**src/rtl/pkt_buf_writer_pkg.sv**
```systemverilog
// Shared constants for the packet-buffer writer: buffer address width, flit layout, descriptor type.
// The flit word is {sop, eop, empty[5:0], data[511:0]}, MSB first.
package pkt_buf_writer_pkg;

    localparam int PKTBUF_AWIDTH  = 6;
    localparam int DATA_W         = 512;
    localparam int EMPTY_W        = 6;
    localparam int NFLITS_W       = 5;
    localparam int FLIT_W         = 520;
    localparam int FLIT_DATA_LSB  = 0;
    localparam int FLIT_EMPTY_LSB = 512;
    localparam int FLIT_EOP_BIT   = 518;
    localparam int FLIT_SOP_BIT   = 519;

    typedef enum logic [1:0] {
        ST_IDLE  = 2'd0,
        ST_WRITE = 2'd1,
        ST_DROP  = 2'd2
    } wr_state_e;

    typedef struct packed {
        logic [PKTBUF_AWIDTH-1:0] addr;
        logic [NFLITS_W-1:0]      nflits;
    } pkt_desc_t;

    function automatic logic [FLIT_W-1:0] pack_flit(
        input logic               sop,
        input logic               eop,
        input logic [EMPTY_W-1:0] empty,
        input logic [DATA_W-1:0]  data
    );
        logic [FLIT_W-1:0] f;
        f                               = '0;
        f[FLIT_SOP_BIT]                 = sop;
        f[FLIT_EOP_BIT]                 = eop;
        f[FLIT_EMPTY_LSB +: EMPTY_W]    = empty;
        f[FLIT_DATA_LSB +: DATA_W]      = data;
        return f;
    endfunction

endpackage

```
**src/rtl/pkt_desc_fifo.sv**
```systemverilog
// Show-ahead descriptor queue between the packet writer and the downstream reader.
// The head entry is visible whenever empty is low; pop advances it.
module pkt_desc_fifo
    import pkt_buf_writer_pkg::*;
#(
    parameter int DEPTH = 8
) (
    input  logic                       clk,
    input  logic                       rst,
    input  logic                       push,
    input  pkt_desc_t                  push_desc,
    input  logic                       pop,
    output pkt_desc_t                  head,
    output logic                       full,
    output logic                       empty,
    output logic [$clog2(DEPTH):0]     level
);
    localparam int PW = $clog2(DEPTH);
    localparam int LW = PW + 1;

    pkt_desc_t       mem [DEPTH];
    logic [PW-1:0]   rd_ptr;
    logic [PW-1:0]   wr_ptr;
    logic            do_push;
    logic            do_pop;

    assign empty   = (level == '0);
    assign full    = (level == LW'(DEPTH));
    assign do_pop  = pop && !empty;
    assign do_push = push && (!full || do_pop);
    assign head    = mem[rd_ptr];

    always_ff @(posedge clk) begin
        if (rst) begin
            rd_ptr <= '0;
            wr_ptr <= '0;
            level  <= '0;
        end else begin
            if (do_push) wr_ptr <= wr_ptr + PW'(1);
            if (do_pop)  rd_ptr <= rd_ptr + PW'(1);
            level <= level + LW'(do_push) - LW'(do_pop);
        end
    end

    always_ff @(posedge clk) begin
        if (do_push) mem[wr_ptr] <= push_desc;
    end

endmodule

```
**src/rtl/pkt_buf_writer.sv**
```systemverilog
// Writes incoming Ethernet flits into the packet buffer and queues one descriptor per good packet.
//   state    | meaning
//   ST_IDLE  | between packets; non-SOP flits discarded
//   ST_WRITE | packet accepted, flits being written
//   ST_DROP  | packet rejected or aborted; discard until EOP
module pkt_buf_writer
    import pkt_buf_writer_pkg::*;
#(
    parameter int MAX_PKT_FLITS = 24,
    parameter int DESC_DEPTH    = 8
) (
    input  logic                       clk,
    input  logic                       rst,
    input  logic                       in_sop,
    input  logic                       in_eop,
    input  logic                       in_valid,
    input  logic [DATA_W-1:0]          in_data,
    input  logic [EMPTY_W-1:0]         in_empty,
    output logic                       esram_pkt_buf_wren,
    output logic [PKTBUF_AWIDTH-1:0]   esram_pkt_buf_wraddress,
    output logic [FLIT_W-1:0]          esram_pkt_buf_wrdata,
    output logic                       desc_valid,
    input  logic                       desc_ready,
    output logic [PKTBUF_AWIDTH-1:0]   desc_addr,
    output logic [NFLITS_W-1:0]        desc_nflits,
    input  logic                       free_valid,
    input  logic [NFLITS_W-1:0]        free_nflits,
    output logic [31:0]                pkt_cnt,
    output logic [31:0]                drop_cnt
);
    localparam int FW = PKTBUF_AWIDTH + 1;
    localparam int LW = $clog2(DESC_DEPTH) + 1;
    localparam logic [FW-1:0]       FREE_RESET  = FW'(1 << PKTBUF_AWIDTH);
    localparam logic [FW-1:0]       MAX_FLITS_F = FW'(MAX_PKT_FLITS);
    localparam logic [NFLITS_W-1:0] MAX_FLITS_N = NFLITS_W'(MAX_PKT_FLITS);

    wr_state_e                state;
    logic [PKTBUF_AWIDTH-1:0] wr_ptr;
    logic [FW-1:0]            free_flits;
    logic [PKTBUF_AWIDTH-1:0] pkt_start;
    logic [NFLITS_W-1:0]      pkt_nflits;
    logic                     push_pend;
    pkt_desc_t                push_desc;

    pkt_desc_t                q_head;
    logic                     q_full;
    logic                     q_empty;
    logic [LW-1:0]            q_level;

    logic                     in_pkt;
    logic                     abort;
    logic                     oversize;
    logic                     rollback;
    logic                     sop_eval;
    logic                     q_room;
    logic                     accept;
    logic                     cont;
    logic                     write_flit;
    logic [PKTBUF_AWIDTH-1:0] base_ptr;
    logic [FW-1:0]            base_free;
    logic [FW-1:0]            free_inc;
    logic [FW-1:0]            free_next;
    logic [31:0]              n_drops;

    pkt_desc_fifo #(
        .DEPTH (DESC_DEPTH)
    ) u_desc_fifo (
        .clk       (clk),
        .rst       (rst),
        .push      (push_pend),
        .push_desc (push_desc),
        .pop       (desc_ready),
        .head      (q_head),
        .full      (q_full),
        .empty     (q_empty),
        .level     (q_level)
    );

    assign desc_valid  = !q_empty;
    assign desc_addr   = q_head.addr;
    assign desc_nflits = q_head.nflits;

    // An abort or oversize rolls pointer and space back first, so a new SOP in
    // the same cycle is judged against the restored values.
    always_comb begin
        in_pkt     = (state == ST_WRITE) && in_valid;
        abort      = in_pkt && in_sop;
        oversize   = in_pkt && !in_sop && (pkt_nflits == MAX_FLITS_N);
        rollback   = abort || oversize;
        base_ptr   = rollback ? pkt_start : wr_ptr;
        base_free  = rollback ? (free_flits + FW'(pkt_nflits)) : free_flits;
        sop_eval   = in_valid && in_sop && (state != ST_DROP);
        // A descriptor still in the push register counts against queue space.
        q_room     = !q_full && ((LW + 1)'(q_level) + (LW + 1)'(push_pend) < (LW + 1)'(DESC_DEPTH));
        accept     = sop_eval && (base_free >= MAX_FLITS_F) && q_room;
        cont       = in_pkt && !in_sop && !oversize;
        write_flit = accept || cont;
        free_inc   = free_valid ? FW'(free_nflits) : '0;
        free_next  = base_free - FW'(write_flit) + free_inc;
        n_drops    = 32'(rollback) + 32'(sop_eval && !accept);
    end

    always_ff @(posedge clk) begin
        if (rst) begin
            state                   <= ST_IDLE;
            wr_ptr                  <= '0;
            free_flits              <= FREE_RESET;
            pkt_start               <= '0;
            pkt_nflits              <= '0;
            push_pend               <= 1'b0;
            push_desc               <= '0;
            esram_pkt_buf_wren      <= 1'b0;
            esram_pkt_buf_wraddress <= '0;
            esram_pkt_buf_wrdata    <= '0;
            pkt_cnt                 <= '0;
            drop_cnt                <= '0;
        end else begin
            esram_pkt_buf_wren <= write_flit;
            if (write_flit) begin
                esram_pkt_buf_wraddress <= base_ptr;
                esram_pkt_buf_wrdata    <= pack_flit(in_sop, in_eop, in_empty, in_data);
            end
            wr_ptr     <= base_ptr + PKTBUF_AWIDTH'(write_flit);
            free_flits <= free_next;
            drop_cnt   <= drop_cnt + n_drops;
            pkt_cnt    <= pkt_cnt + 32'(push_pend);
            push_pend  <= write_flit && in_eop;

            if (accept) begin
                pkt_start  <= base_ptr;
                pkt_nflits <= NFLITS_W'(1);
            end else if (cont) begin
                pkt_nflits <= pkt_nflits + NFLITS_W'(1);
            end

            if (write_flit && in_eop) begin
                push_desc.addr   <= accept ? base_ptr : pkt_start;
                push_desc.nflits <= accept ? NFLITS_W'(1) : pkt_nflits + NFLITS_W'(1);
            end

            case (state)
                ST_IDLE, ST_WRITE: begin
                    if (in_valid) begin
                        if (in_sop) begin
                            if (in_eop)      state <= ST_IDLE;
                            else if (accept) state <= ST_WRITE;
                            else             state <= ST_DROP;
                        end else if (state == ST_WRITE) begin
                            if (oversize)    state <= in_eop ? ST_IDLE : ST_DROP;
                            else if (in_eop) state <= ST_IDLE;
                        end
                    end
                end
                ST_DROP: begin
                    if (in_valid && in_eop) state <= ST_IDLE;
                end
                default: state <= ST_IDLE;
            endcase
        end
    end

endmodule

```
**config.mk**
```make
export PLATFORM = asap7
export DESIGN_NAME = pkt_buf_writer
export DESIGN_NICKNAME = d
export VERILOG_FILES = /design/src/rtl/pkt_buf_writer_pkg.sv /design/src/rtl/pkt_desc_fifo.sv /design/src/rtl/pkt_buf_writer.sv
export SDC_FILE = /design/constraint.sdc
export NUM_CORES = 1
export LEC_CHECK = 0
export ABC_AREA = 1
export BUFFER_PORTS_ARGS = -buffer_cell BUFx2_ASAP7_75t_R
export CAP_MARGIN = 20
export CORE_AREA = 1 1 38.1 38.3
export CORNER = WC
export DETAILED_ROUTE_END_ITERATION = 8
export DIE_AREA = 0 0 39.1 39.3
export HOLD_SLACK_MARGIN = 2.0
export REMOVE_ABC_BUFFERS = 1
export SYNTH_ARGS = -nofsm -noshare
export SYNTH_HDL_FRONTEND = slang
export SYNTH_SLANG_ARGS = --single-unit
```
**constraint.sdc**
```tcl
# times in ps, capacitances in fF
create_clock -name clk -period 1080 [get_ports clk]
set_input_delay 54 -clock clk [delete_from_list [all_inputs] [get_ports clk]]
set_output_delay 54 -clock clk [all_outputs]
set_load 0.5 [all_outputs]
```
==> results of run 1 <==
## logic make-up (layout without fill, tap and decap cells)
family	after synthesis	count (layout)	share of synthesized area [%]
and+or+nand+nor	455	455	9.604
DFF	730	730	49.30
AOI/OAI and AO/OA	1204	1204	29.45
buffers and inverters	903	3520	10.60
adders and majority gates	4	4	0.1891
xor gates and xnor gates	23	23	0.8543
## final timing paths
check,slack [ps],start,to
worst max-delay path,54,free_flits[0]$_SDFF_PP0_,drop_cnt[18]$_SDFF_PP0_
worst min-delay path,12,in_data[89],esram_pkt_buf_wrdata[89]$_SDFFE_PP0P_
worst max register to register,54,free_flits[0]$_SDFF_PP0_,drop_cnt[18]$_SDFF_PP0_
worst min register to register,78,pkt_cnt[30]$_SDFF_PP0_,pkt_cnt[30]$_SDFF_PP0_
## worst max-delay path, stage by stage, from the launching register on
cell and delay [ps]:
DFFHQNx1 87, NOR2x1 37, FAx1 68, NOR2x1 36, NAND2x1 42, OAI21x1 30
AOI21x1 31, NOR2x2 21, INVx1 17, NAND2x1 16, OAI21x1 23, NAND2x1 22
FAx1 41, INVx1 31, NOR2x1 32, AND3x2 57, NAND2x1 29, NOR2x1 38
NAND2x1 29, NOR2x1 23, AND3x1 56, AND3x1 55, NAND2x1 29, NOR2x1 32
AND2x2 47, AND3x1 38, OA21x2 32
## power by group
| group | switching [mW] | total, mW | leakage, nW | internal [mW] |
|---|---|---|---|---|
| clock | 0.230 | 0.487 | 374 | 0.257 |
| combinational | 0.279 | 0.641 | 6930 | 0.355 |
| sequential | 0.0309 | 0.814 | 1990 | 0.781 |
## area by class of cell
class | count | area, um^2 | share of cell area, %
multi-input combinational | 1686 | 173.1 | 26.79
clock inverter | 11 | 1.239 | 0.1918
sequential | 730 | 212.9 | 32.95
inverter | 694 | 30.50 | 4.720
tap | 343 | 10.00 | 1.548
timing repair buffer | 2751 | 201.8 | 31.23
clock buffer | 64 | 16.65 | 2.577
## per-layer routing
metal	GRT usage, %	up-vias
M1	-	15840
M2	22.17	21520
M3	22.87	2844
M4	8.753	724
M5	6.364	4
M6	0.1040	0
M7	0	-
## flip-flops by register name, summed over array words and instances, names as in the netlist, 4 cells and up, named ones only
| name | cells |
|---|---|
| pkt_start | 6 |
| esram_pkt_buf_wrdata | 520 |
| pkt_cnt | 32 |
| esram_pkt_buf_wraddress | 6 |
| push_desc | 11 |
| drop_cnt | 32 |
| u_desc_fifo.mem | 88 |
| wr_ptr | 6 |
| u_desc_fifo.level | 4 |
| free_flits | 7 |
| pkt_nflits | 5 |
## layout by cell type, fill, tap and decap left out, types with 6 or more instances in the layout
cell / instances
NOR2x1: 138
BUFx6f: 12
BUFx5: 6
BUFx3: 7
AOI22x1: 12
INVx1: 689
BUFx2: 2734
OAI21x1: 22
AO21x1: 161
BUFx16f: 40
AND2x2: 61
AND5x1: 12
AND4x1: 12
XOR2x2: 20
OA21x2: 794
NAND3x1: 6
AND3x1: 86
DFFHQNx1: 728
AOI21x1: 28
INVx3: 6
NAND2x1: 100
AO22x1: 178
OR3x1: 22
## timing repair
item	in CTS	in global routing
resized for setup	0	2
hold buffers	945	615
setup endpoints to repair	0	3
setup buffers	0	4
hold endpoints to repair	534	217
==> metrics.cfg, run 1 <==
[synthesis]
synth_common_cells = OA21x2 (794), DFFHQNx1 (730), INVx1 (692), BUFx2 (205), AO22x1 (178)
syn-cell-area_um2 = 431.8
yosys_warnings = 1
synth_area_leaders = DFFHQNx1 (49%), OA21x2 (19%), INVx1 (7.0%)
synth_flop_cell = DFFHQNx1
synth_top_area_share_pct = 49.30
yosysMostFrequentCell = OA21x2
syn_avg_cell_area_um2 = 0.1301
async_flop_share_pct = 0
synth-seq-cells = 730
ys_seq_area_share_pct = 49.30
ys_types = 35
yosysTopAreaCell = DFFHQNx1
syn_inst = 3319

[global_routing]
grt_overflow = 0
grt_max_degree = 109
grt_first_pass_wirelength_mm = 22.34
grt.total_usage_pct = 12.13
grt_pass1_vias = 34710

[route]
vias = 40930
wl_per_cell_um = 2.649
drc = 0
wl_mm = 16.63
antenna_left = 0
wl_m3_mm = 7.640
first_pass_iters = 4
dr_wl_m4_mm = 2.579
via_per_inst = 6.519
drtIter0Drc = 649
wl_m2_mm = 5.173

[sta]
min_period_over_period_pct = 95.02
max_freq_mhz = 974.5
slew_headroom_pct = 2.203
skew_ps = 13.85
rsz0062_at_grt = false
tns_ps = 0
fin_crit_ps = 1026
holdWs_ps = 12.17
setup_slack_ps = 53.80
hold_violations = 0
tightest_slew_ps = 313.0
slew_viol_final = 0
setup_viol = 0

[placed_design]
dpl.hpwl_mm = 12.34
dp_worst_setup_slack_ps = 19.82
dpl.cell_count = 4640
place_congestion = 0.6365
post_dp_cell_area_um2 = 514.3
port_buffers = 1132

[final_layout]
drive_gt1_share_pct = 62.80
fin_util_pct = 47.16
fin_cells = 6279
antenna_cells = 0
nets = 6440
fin_area_um2 = 646.2
fillers = 6575
syn_to_final_growth_pct = 49.67

[cts]
clkTransAtPathRegs_ps = 25
cts-root-buf = BUFx8
cts_max_path_buffers = 3
cts_buffers = 43
cts_tree = built
cts.sinks = 730
insertion_delay_ps = 142
htree_num_levels = 2

[die]
coreArea_um2 = 1370
die-area_um2 = 1537
die_y_um = 39.30
initial_core_util_pct = 31.51
std_cell_rows = 137
dieWidth_um = 39.10
ios = 1133

[worst_setup_path]
rr_worst_depth = 26
critPathRequiredTime_ps = 1197
criticalPathCategory = reg -> reg
crit_path_end_kind = register
cp_max_fo = 4
cp-start-kind = register
critPathArrivalTime_ps = 1143

[power_and_ir_drop]
power.density_nw_per_um2 = 3006
irDropWorstVdd_mv = 1.968
power.total_mw = 1.942
leakagePower_nw = 9286

[job]
cap_violations = 0

[worst_hold_path]
hp-class = in -> reg
whs_path_depth = 4

[run_status]
outcome = finished, final reports clean

Note: power is estimated with default switching activity, not from simulation.
==> run 2: changes to the inputs <==
--- a/config.mk
+++ b/config.mk
@@ -10,6 +10,7 @@
 export CAP_MARGIN = 20
 export CORE_AREA = 1 1 38.1 38.3
 export CORNER = WC
+export CTS_BUF_LIST = BUFx4_ASAP7_75t_R BUFx8_ASAP7_75t_R BUFx16f_ASAP7_75t_R
 export DETAILED_ROUTE_END_ITERATION = 8
 export DIE_AREA = 0 0 39.1 39.3
 export HOLD_SLACK_MARGIN = 2.0
==> metrics.cfg, run 2 (synthesis gave the netlist of run 1 again) <==
[route]
via_per_inst = 6.502  ; -0.25%
vias = 40830  ; -0.25%
drtIter0Drc = 566  ; -13%
antenna_left = 0  ; unchanged
wl_per_cell_um = 2.645  ; -0.14%
wl_mm = 16.61  ; -0.14%
drc = 0  ; unchanged
first_pass_iters = 4  ; unchanged

[global_routing]
grt_first_pass_wirelength_mm = 22.36  ; about the same
grt.total_usage_pct = 12.14  ; +0.012 points
grt_overflow = 0  ; unchanged
grt_pass1_vias = 34730  ; +0.058%
grt_max_degree = 109  ; unchanged

[final_layout]
reg_top3 = esram_pkt_buf_wrdata (520), u_desc_fifo.mem (88)
syn_to_final_growth_pct = 49.55  ; about the same
fin_cells = 6279  ; unchanged
final_common_cell = BUFx2
drive_gt1_share_pct = 62.80  ; unchanged
largest_register_ffs = 520  ; unchanged
fin_area_um2 = 645.7  ; about the same
antenna_cells = 0  ; unchanged
final_cell_mix = BUFx2 (2726), OA21x2 (794), DFFHQNx1 (728)
nets = 6440  ; unchanged
top_register = esram_pkt_buf_wrdata

[worst_setup_path]
crit_path_end_kind = register
critPathArrivalTime_ps = 1142  ; about the same
path_depth = 26  ; unchanged
critPathRequiredTime_ps = 1197  ; about the same
cp-start-kind = register
worstSetupEndpoint = drop_cnt[18]$_SDFF_PP0_
cp_num_buf_inv = 2  ; unchanged
rr_worst_depth = 26  ; unchanged
r2r_end = drop_cnt[18]$_SDFF_PP0_
criticalPathCategory = reg -> reg
critical_path.startpoint = free_flits[0]$_SDFF_PP0_
cp_max_fo = 4  ; unchanged
cpMaxStageDelayCell = DFFHQNx1
reg2reg_from = free_flits[0]$_SDFF_PP0_
critical_path.top_delay_family = simple AND/OR/NAND/NOR gates
r2r_setup_slack_ps = 54  ; about the same
slowest_delay_ps = 87  ; about the same

[die]
die_y_um = 39.30  ; unchanged
dieWidth_um = 39.10  ; unchanged
std_cell_rows = 137  ; unchanged
ios = 1133  ; unchanged
coreArea_um2 = 1370  ; unchanged
initial_core_util_pct = 31.51  ; unchanged
die-area_um2 = 1537  ; unchanged

[sta]
fin_crit_ps = 1026  ; -0.6872 ps
slew_headroom_pct = 8.232  ; +6.0 points
tns_ps = 0  ; unchanged
tightest_slew_ps = 293.7  ; -19.30 ps
hold_violations = 0  ; unchanged
setup_slack_ps = 54.49  ; +0.6872 ps
skew_ps = 13.81  ; -0.04210 ps
min_period_over_period_pct = 94.96  ; about the same
slew_viol_final = 0  ; unchanged
setup_viol = 0  ; unchanged
max_freq_mhz = 975.1  ; about the same
rsz0062_at_grt = false

[run_status]
outcome = finished, final reports clean

[cts]
insertion_delay_ps = 142  ; about the same
cts.sinks = 730  ; unchanged
cts_tree = built
htree_num_levels = 2  ; unchanged
cts-root-buf = BUFx8
clkTransAtPathRegs_ps = 24  ; -2 ps
cts_buffers = 43  ; unchanged
cts_max_path_buffers = 3  ; unchanged

[power_and_ir_drop]
irDropWorstVdd_mv = 1.976  ; +0.40%
leakagePower_nw = 9274  ; -0.13%
power.density_nw_per_um2 = 2992  ; -0.45%

[placed_design]
dpl.cell_count = 4640  ; unchanged
dpl.hpwl_mm = 12.34  ; unchanged
post_dp_cell_area_um2 = 514.3  ; unchanged
port_buffers = 1132  ; unchanged
place_congestion = 0.6365  ; unchanged
dp_worst_setup_slack_ps = 19.82  ; unchanged

[job]
cap_violations = 0  ; unchanged

[worst_hold_path]
hp-class = in -> reg

==> run 2: per-stage QoR <==
stage / power, mW / hold slack, ps / util, %
finish: 1.932 / 12.32 / 47.12
global route: 1.988 / 2.681 / 47.12
CTS: 1.879 / -69.43 / 43.83
detailed placement: 1.348 / 78.93 / 37.53
global placement: 1.348 / 78.37 / 37.53
floorplan: 1.206 / 45.32 / -
==> run 2: worst min path at each step <==
stage	start	endpoint	slack, ps	cells after the start
3_3_place_gp	pkt_cnt[14]$_SDFF_PP0_	pkt_cnt[14]$_SDFF_PP0_	78	1
5_1_grt	in_data[89]	esram_pkt_buf_wrdata[89]$_SDFFE_PP0P_	3	4
4_1_cts	in_data[117]	esram_pkt_buf_wrdata[117]$_SDFFE_PP0P_	-69	2
3_5_place_dp	pkt_cnt[30]$_SDFF_PP0_	pkt_cnt[30]$_SDFF_PP0_	79	1
2_1_floorplan	rst	drop_cnt[31]$_SDFF_PP0_	45	1
6_report	in_data[509]	esram_pkt_buf_wrdata[509]$_SDFFE_PP0P_	12	4
==> run 2: routing by layer <==
| metal | vias to the layer above | track usage [%] | wire [um] |
|---|---|---|---|
| M7 | - | 0 | 7 |
| M6 | 2 | 0.1040 | 1 |
| M5 | 4 | 6.281 | 1200 |
| M4 | 706 | 8.691 | 2594 |
| M3 | 2895 | 23.00 | 7662 |
| M2 | 21380 | 22.21 | 5145 |
| M1 | 15840 | - | - |
==> run 2: repair_timing <==
action	4_1_cts	5_1_grt
hold endpoints to repair	534	217
endpoints found under the setup margin	0	3
gates resized for setup	0	2
setup buffers	0	4
hold buffers	945	615
==> run 2: power by group <==
part	internal, mW	total, mW	switching [mW]	leakage, nW
combinational	0.355	0.641	0.279	6930
clock	0.247	0.478	0.230	362
sequential	0.781	0.814	0.0308	1990
==> run 2: worst min-delay path, cell delays in order <==
cell    delay (ps)
BUFx2           23
BUFx2           31
BUFx2           34
AO22x1          31
==> run 2: layout make-up <==
class / count / area (um^2)
clock buffers: 59 / 15.86
clock inverters: 16 / 1.531
fillers: 6539 / 724.5
inverters: 694 / 30.50
multi-input cells: 1686 / 173.1
flip-flops and latches: 730 / 212.9
well taps: 343 / 10.00
repair buffers: 2751 / 201.8
==> run 3: changes to the inputs <==
--- a/config.mk
+++ b/config.mk
@@ -6,7 +6,7 @@
 export NUM_CORES = 1
 export LEC_CHECK = 0
 export ABC_AREA = 1
-export BUFFER_PORTS_ARGS = -buffer_cell BUFx2_ASAP7_75t_R
+export BUFFER_PORTS_ARGS = -buffer_cell BUFx4_ASAP7_75t_R
 export CAP_MARGIN = 20
 export CORE_AREA = 1 1 38.1 38.3
 export CORNER = WC
==> metrics.cfg, run 3 (synthesis gave the netlist of run 1 again) <==
[final_layout]
nets = 6408  ; -0.50%
reg_top3 = esram_pkt_buf_wrdata (520), u_desc_fifo.mem (88)
final_cell_mix = BUFx2 (1567), BUFx4 (1137), OA21x2 (794)
syn_to_final_growth_pct = 56.79
antenna_cells = 0  ; unchanged
drive_gt1_share_pct = 62.61  ; -0.19 points
largest_register_ffs = 520  ; unchanged
final_common_cell = BUFx2
top_register = esram_pkt_buf_wrdata
fillers = 6590  ; +0.78%

[cts]
cts_tree = built
cts_max_path_buffers = 3  ; unchanged
cts.sinks = 730  ; unchanged
insertion_delay_ps = 149  ; +7 ps
cts_buffers = 44  ; +2.3%
htree_num_levels = 2  ; unchanged
cts-root-buf = BUFx8
clkTransAtPathRegs_ps = 24  ; about the same

[placed_design]
port_buffers = 1132  ; unchanged
dp_worst_setup_slack_ps = 10.56  ; -9.257 ps
place_congestion = 0.6286  ; -1.2%
dpl.hpwl_mm = 12.65  ; +2.6%

[job]
cap_violations = 0  ; unchanged

[sta]
slew_viol_final = 0  ; unchanged
hold_violations = 0  ; unchanged
min_period_over_period_pct = 95.68  ; +0.73 points
setup_slack_ps = 46.65  ; -7.836 ps
setup_viol = 0  ; unchanged
skew_ps = 16.62  ; +2.812 ps
holdWs_ps = 11.00  ; -1.318 ps
slew_headroom_pct = 14.21  ; +6.0 points
tightest_slew_ps = 274.5  ; -19.14 ps
fin_crit_ps = 1033  ; +7.836 ps
max_freq_mhz = 967.7  ; -0.76%

[power_and_ir_drop]
power.density_nw_per_um2 = 2971  ; -0.71%
irDropWorstVdd_mv = 1.568  ; -21%
clockPowerShare_pct = 24.8  ; about the same
swShare_pct = 26.87  ; -1.1 points
intPower_mw = 1.460  ; +5.6%
power_frac_seq_pct = 40.4  ; -1.7 points
p_comb_share_pct = 34.7  ; +1.5 points
power.switching_mw = 0.5404  ; +0.11%
leakagePower_nw = 10570  ; +14%

[worst_setup_path]
reg2reg_from = pkt_nflits[0]$_SDFFE_PP0P_
crit_path_end_kind = register
critPathRequiredTime_ps = 1198  ; about the same
rr_worst_depth = 26  ; unchanged
critPathArrivalTime_ps = 1151  ; +9 ps
cp-start-kind = register
r2r_setup_slack_ps = 47  ; -8 ps
worstSetupEndpoint = drop_cnt[18]$_SDFF_PP0_
critical_path.startpoint = pkt_nflits[0]$_SDFFE_PP0P_
cp_max_fo = 4  ; unchanged
criticalPathCategory = reg -> reg
r2r_end = drop_cnt[18]$_SDFF_PP0_

[run_status]
outcome = finished, final reports clean

[global_routing]
grt_overflow = 0  ; unchanged
grt.total_usage_pct = 12.42  ; +0.28 points
grt_pass1_vias = 35060  ; +0.97%
grt_first_pass_wirelength_mm = 22.78  ; +1.9%
grt_max_degree = 107  ; -1.8%

[die]
coreArea_um2 = 1370  ; unchanged
initial_core_util_pct = 31.51  ; unchanged
ios = 1133  ; unchanged
dieWidth_um = 39.10  ; unchanged
die-area_um2 = 1537  ; unchanged
die_y_um = 39.30  ; unchanged
std_cell_rows = 137  ; unchanged

[route]
via_per_inst = 6.504  ; about the same
first_pass_iters = 5  ; +1
vias = 40630  ; -0.50%
drc = 0  ; unchanged
wl_per_cell_um = 2.702  ; +2.2%
antenna_left = 0  ; unchanged
wl_mm = 16.88  ; +1.6%
drtIter0Drc = 643  ; +14%

[worst_hold_path]
hp-class = in -> reg

## run 3: how the worst min path moves through the flow
stage / cells past startpoint / slack (ps) / to / startpoint
2_1_floorplan: 1 / 45 / drop_cnt[31]$_SDFF_PP0_ / rst
3_3_place_gp: 1 / 78 / pkt_cnt[14]$_SDFF_PP0_ / pkt_cnt[14]$_SDFF_PP0_
3_5_place_dp: 1 / 79 / pkt_cnt[30]$_SDFF_PP0_ / pkt_cnt[30]$_SDFF_PP0_
4_1_cts: 2 / -59 / esram_pkt_buf_wrdata[366]$_SDFFE_PP0P_ / in_data[366]
5_1_grt: 4 / 2 / esram_pkt_buf_wrdata[86]$_SDFFE_PP0P_ / in_data[86]
6_report: 4 / 11 / esram_pkt_buf_wrdata[509]$_SDFFE_PP0P_ / in_data[509]
## run 3: layer usage
layer / global-route usage, % / wire length (um) / vias up
M1: - / - / 15770
M2: 22.90 / 5291 / 21390
M3: 23.16 / 7628 / 2752
M4: 8.785 / 2598 / 694
M5: 6.833 / 1341 / 14
M6: 0.1120 / 18 / 4
M7: 0 / 0 / -
## run 3: worst max-delay path: stages (launching register included)
cell and delay, ps:
DFFHQNx1 87, NOR2x1 37, FAx1 76, NOR2x1 38
NAND2x1 42, OAI21x1 29, AOI21x1 30, NOR2x2 21
INVx1 18, NAND2x1 16, OAI21x1 23, NAND2x1 22
FAx1 41, INVx1 32, NOR2x1 31, AND3x2 58
NAND2x1 30, NOR2x1 33, NAND2x1 27, NOR2x1 24
AND3x2 55, AND3x1 51, NAND2x1 31, NOR2x1 34
AND2x2 47, AND3x1 38, OA21x2 32
## run 3: metrics by stage
step	TNS (ps)	instances	util [%]	power, mW	area [um^2]
4_1_cts	0	5659	46.28	1.966	634.2
3_3_place_gp	0	4639	39.91	1.412	546.8
2_1_floorplan	-869381	3110	-	1.206	416.4
3_5_place_dp	0	4639	39.91	1.412	546.8
6_report	0	6246	49.41	2.011	677.0
5_1_grt	-0.9610	6246	49.41	2.069	677.0
## run 3: area by class of cell
cell class                 instances  area, um^2  area share, %
timing repair buffer            2718       232.0          34.27
sequential                       730       212.9          31.45
multi-input combinational       1686       173.2          25.58
inverter                         694       30.50          4.505
clock buffer                      64       17.25          2.548
tap                              343       10.00          1.477
clock inverter                    11       1.210         0.1788
## run 3: power by group through the flow
stage	sequential, mW	clock (mW)	combinational [mW]
global placement	0.834	0	0.578
global route	0.816	0.520	0.732
detailed placement	0.834	0	0.578
finish	0.813	0.500	0.699
floorplan	0.833	0	0.372
CTS	0.813	0.502	0.652
## run 3: repair_timing
item | 4_1_cts | 5_1_grt
hold buffers | 945 | 585
resized for setup | 0 | 3
endpoints found under the setup margin | 0 | 3
endpoints found under the hold margin | 542 | 217
setup buffers | 0 | 2
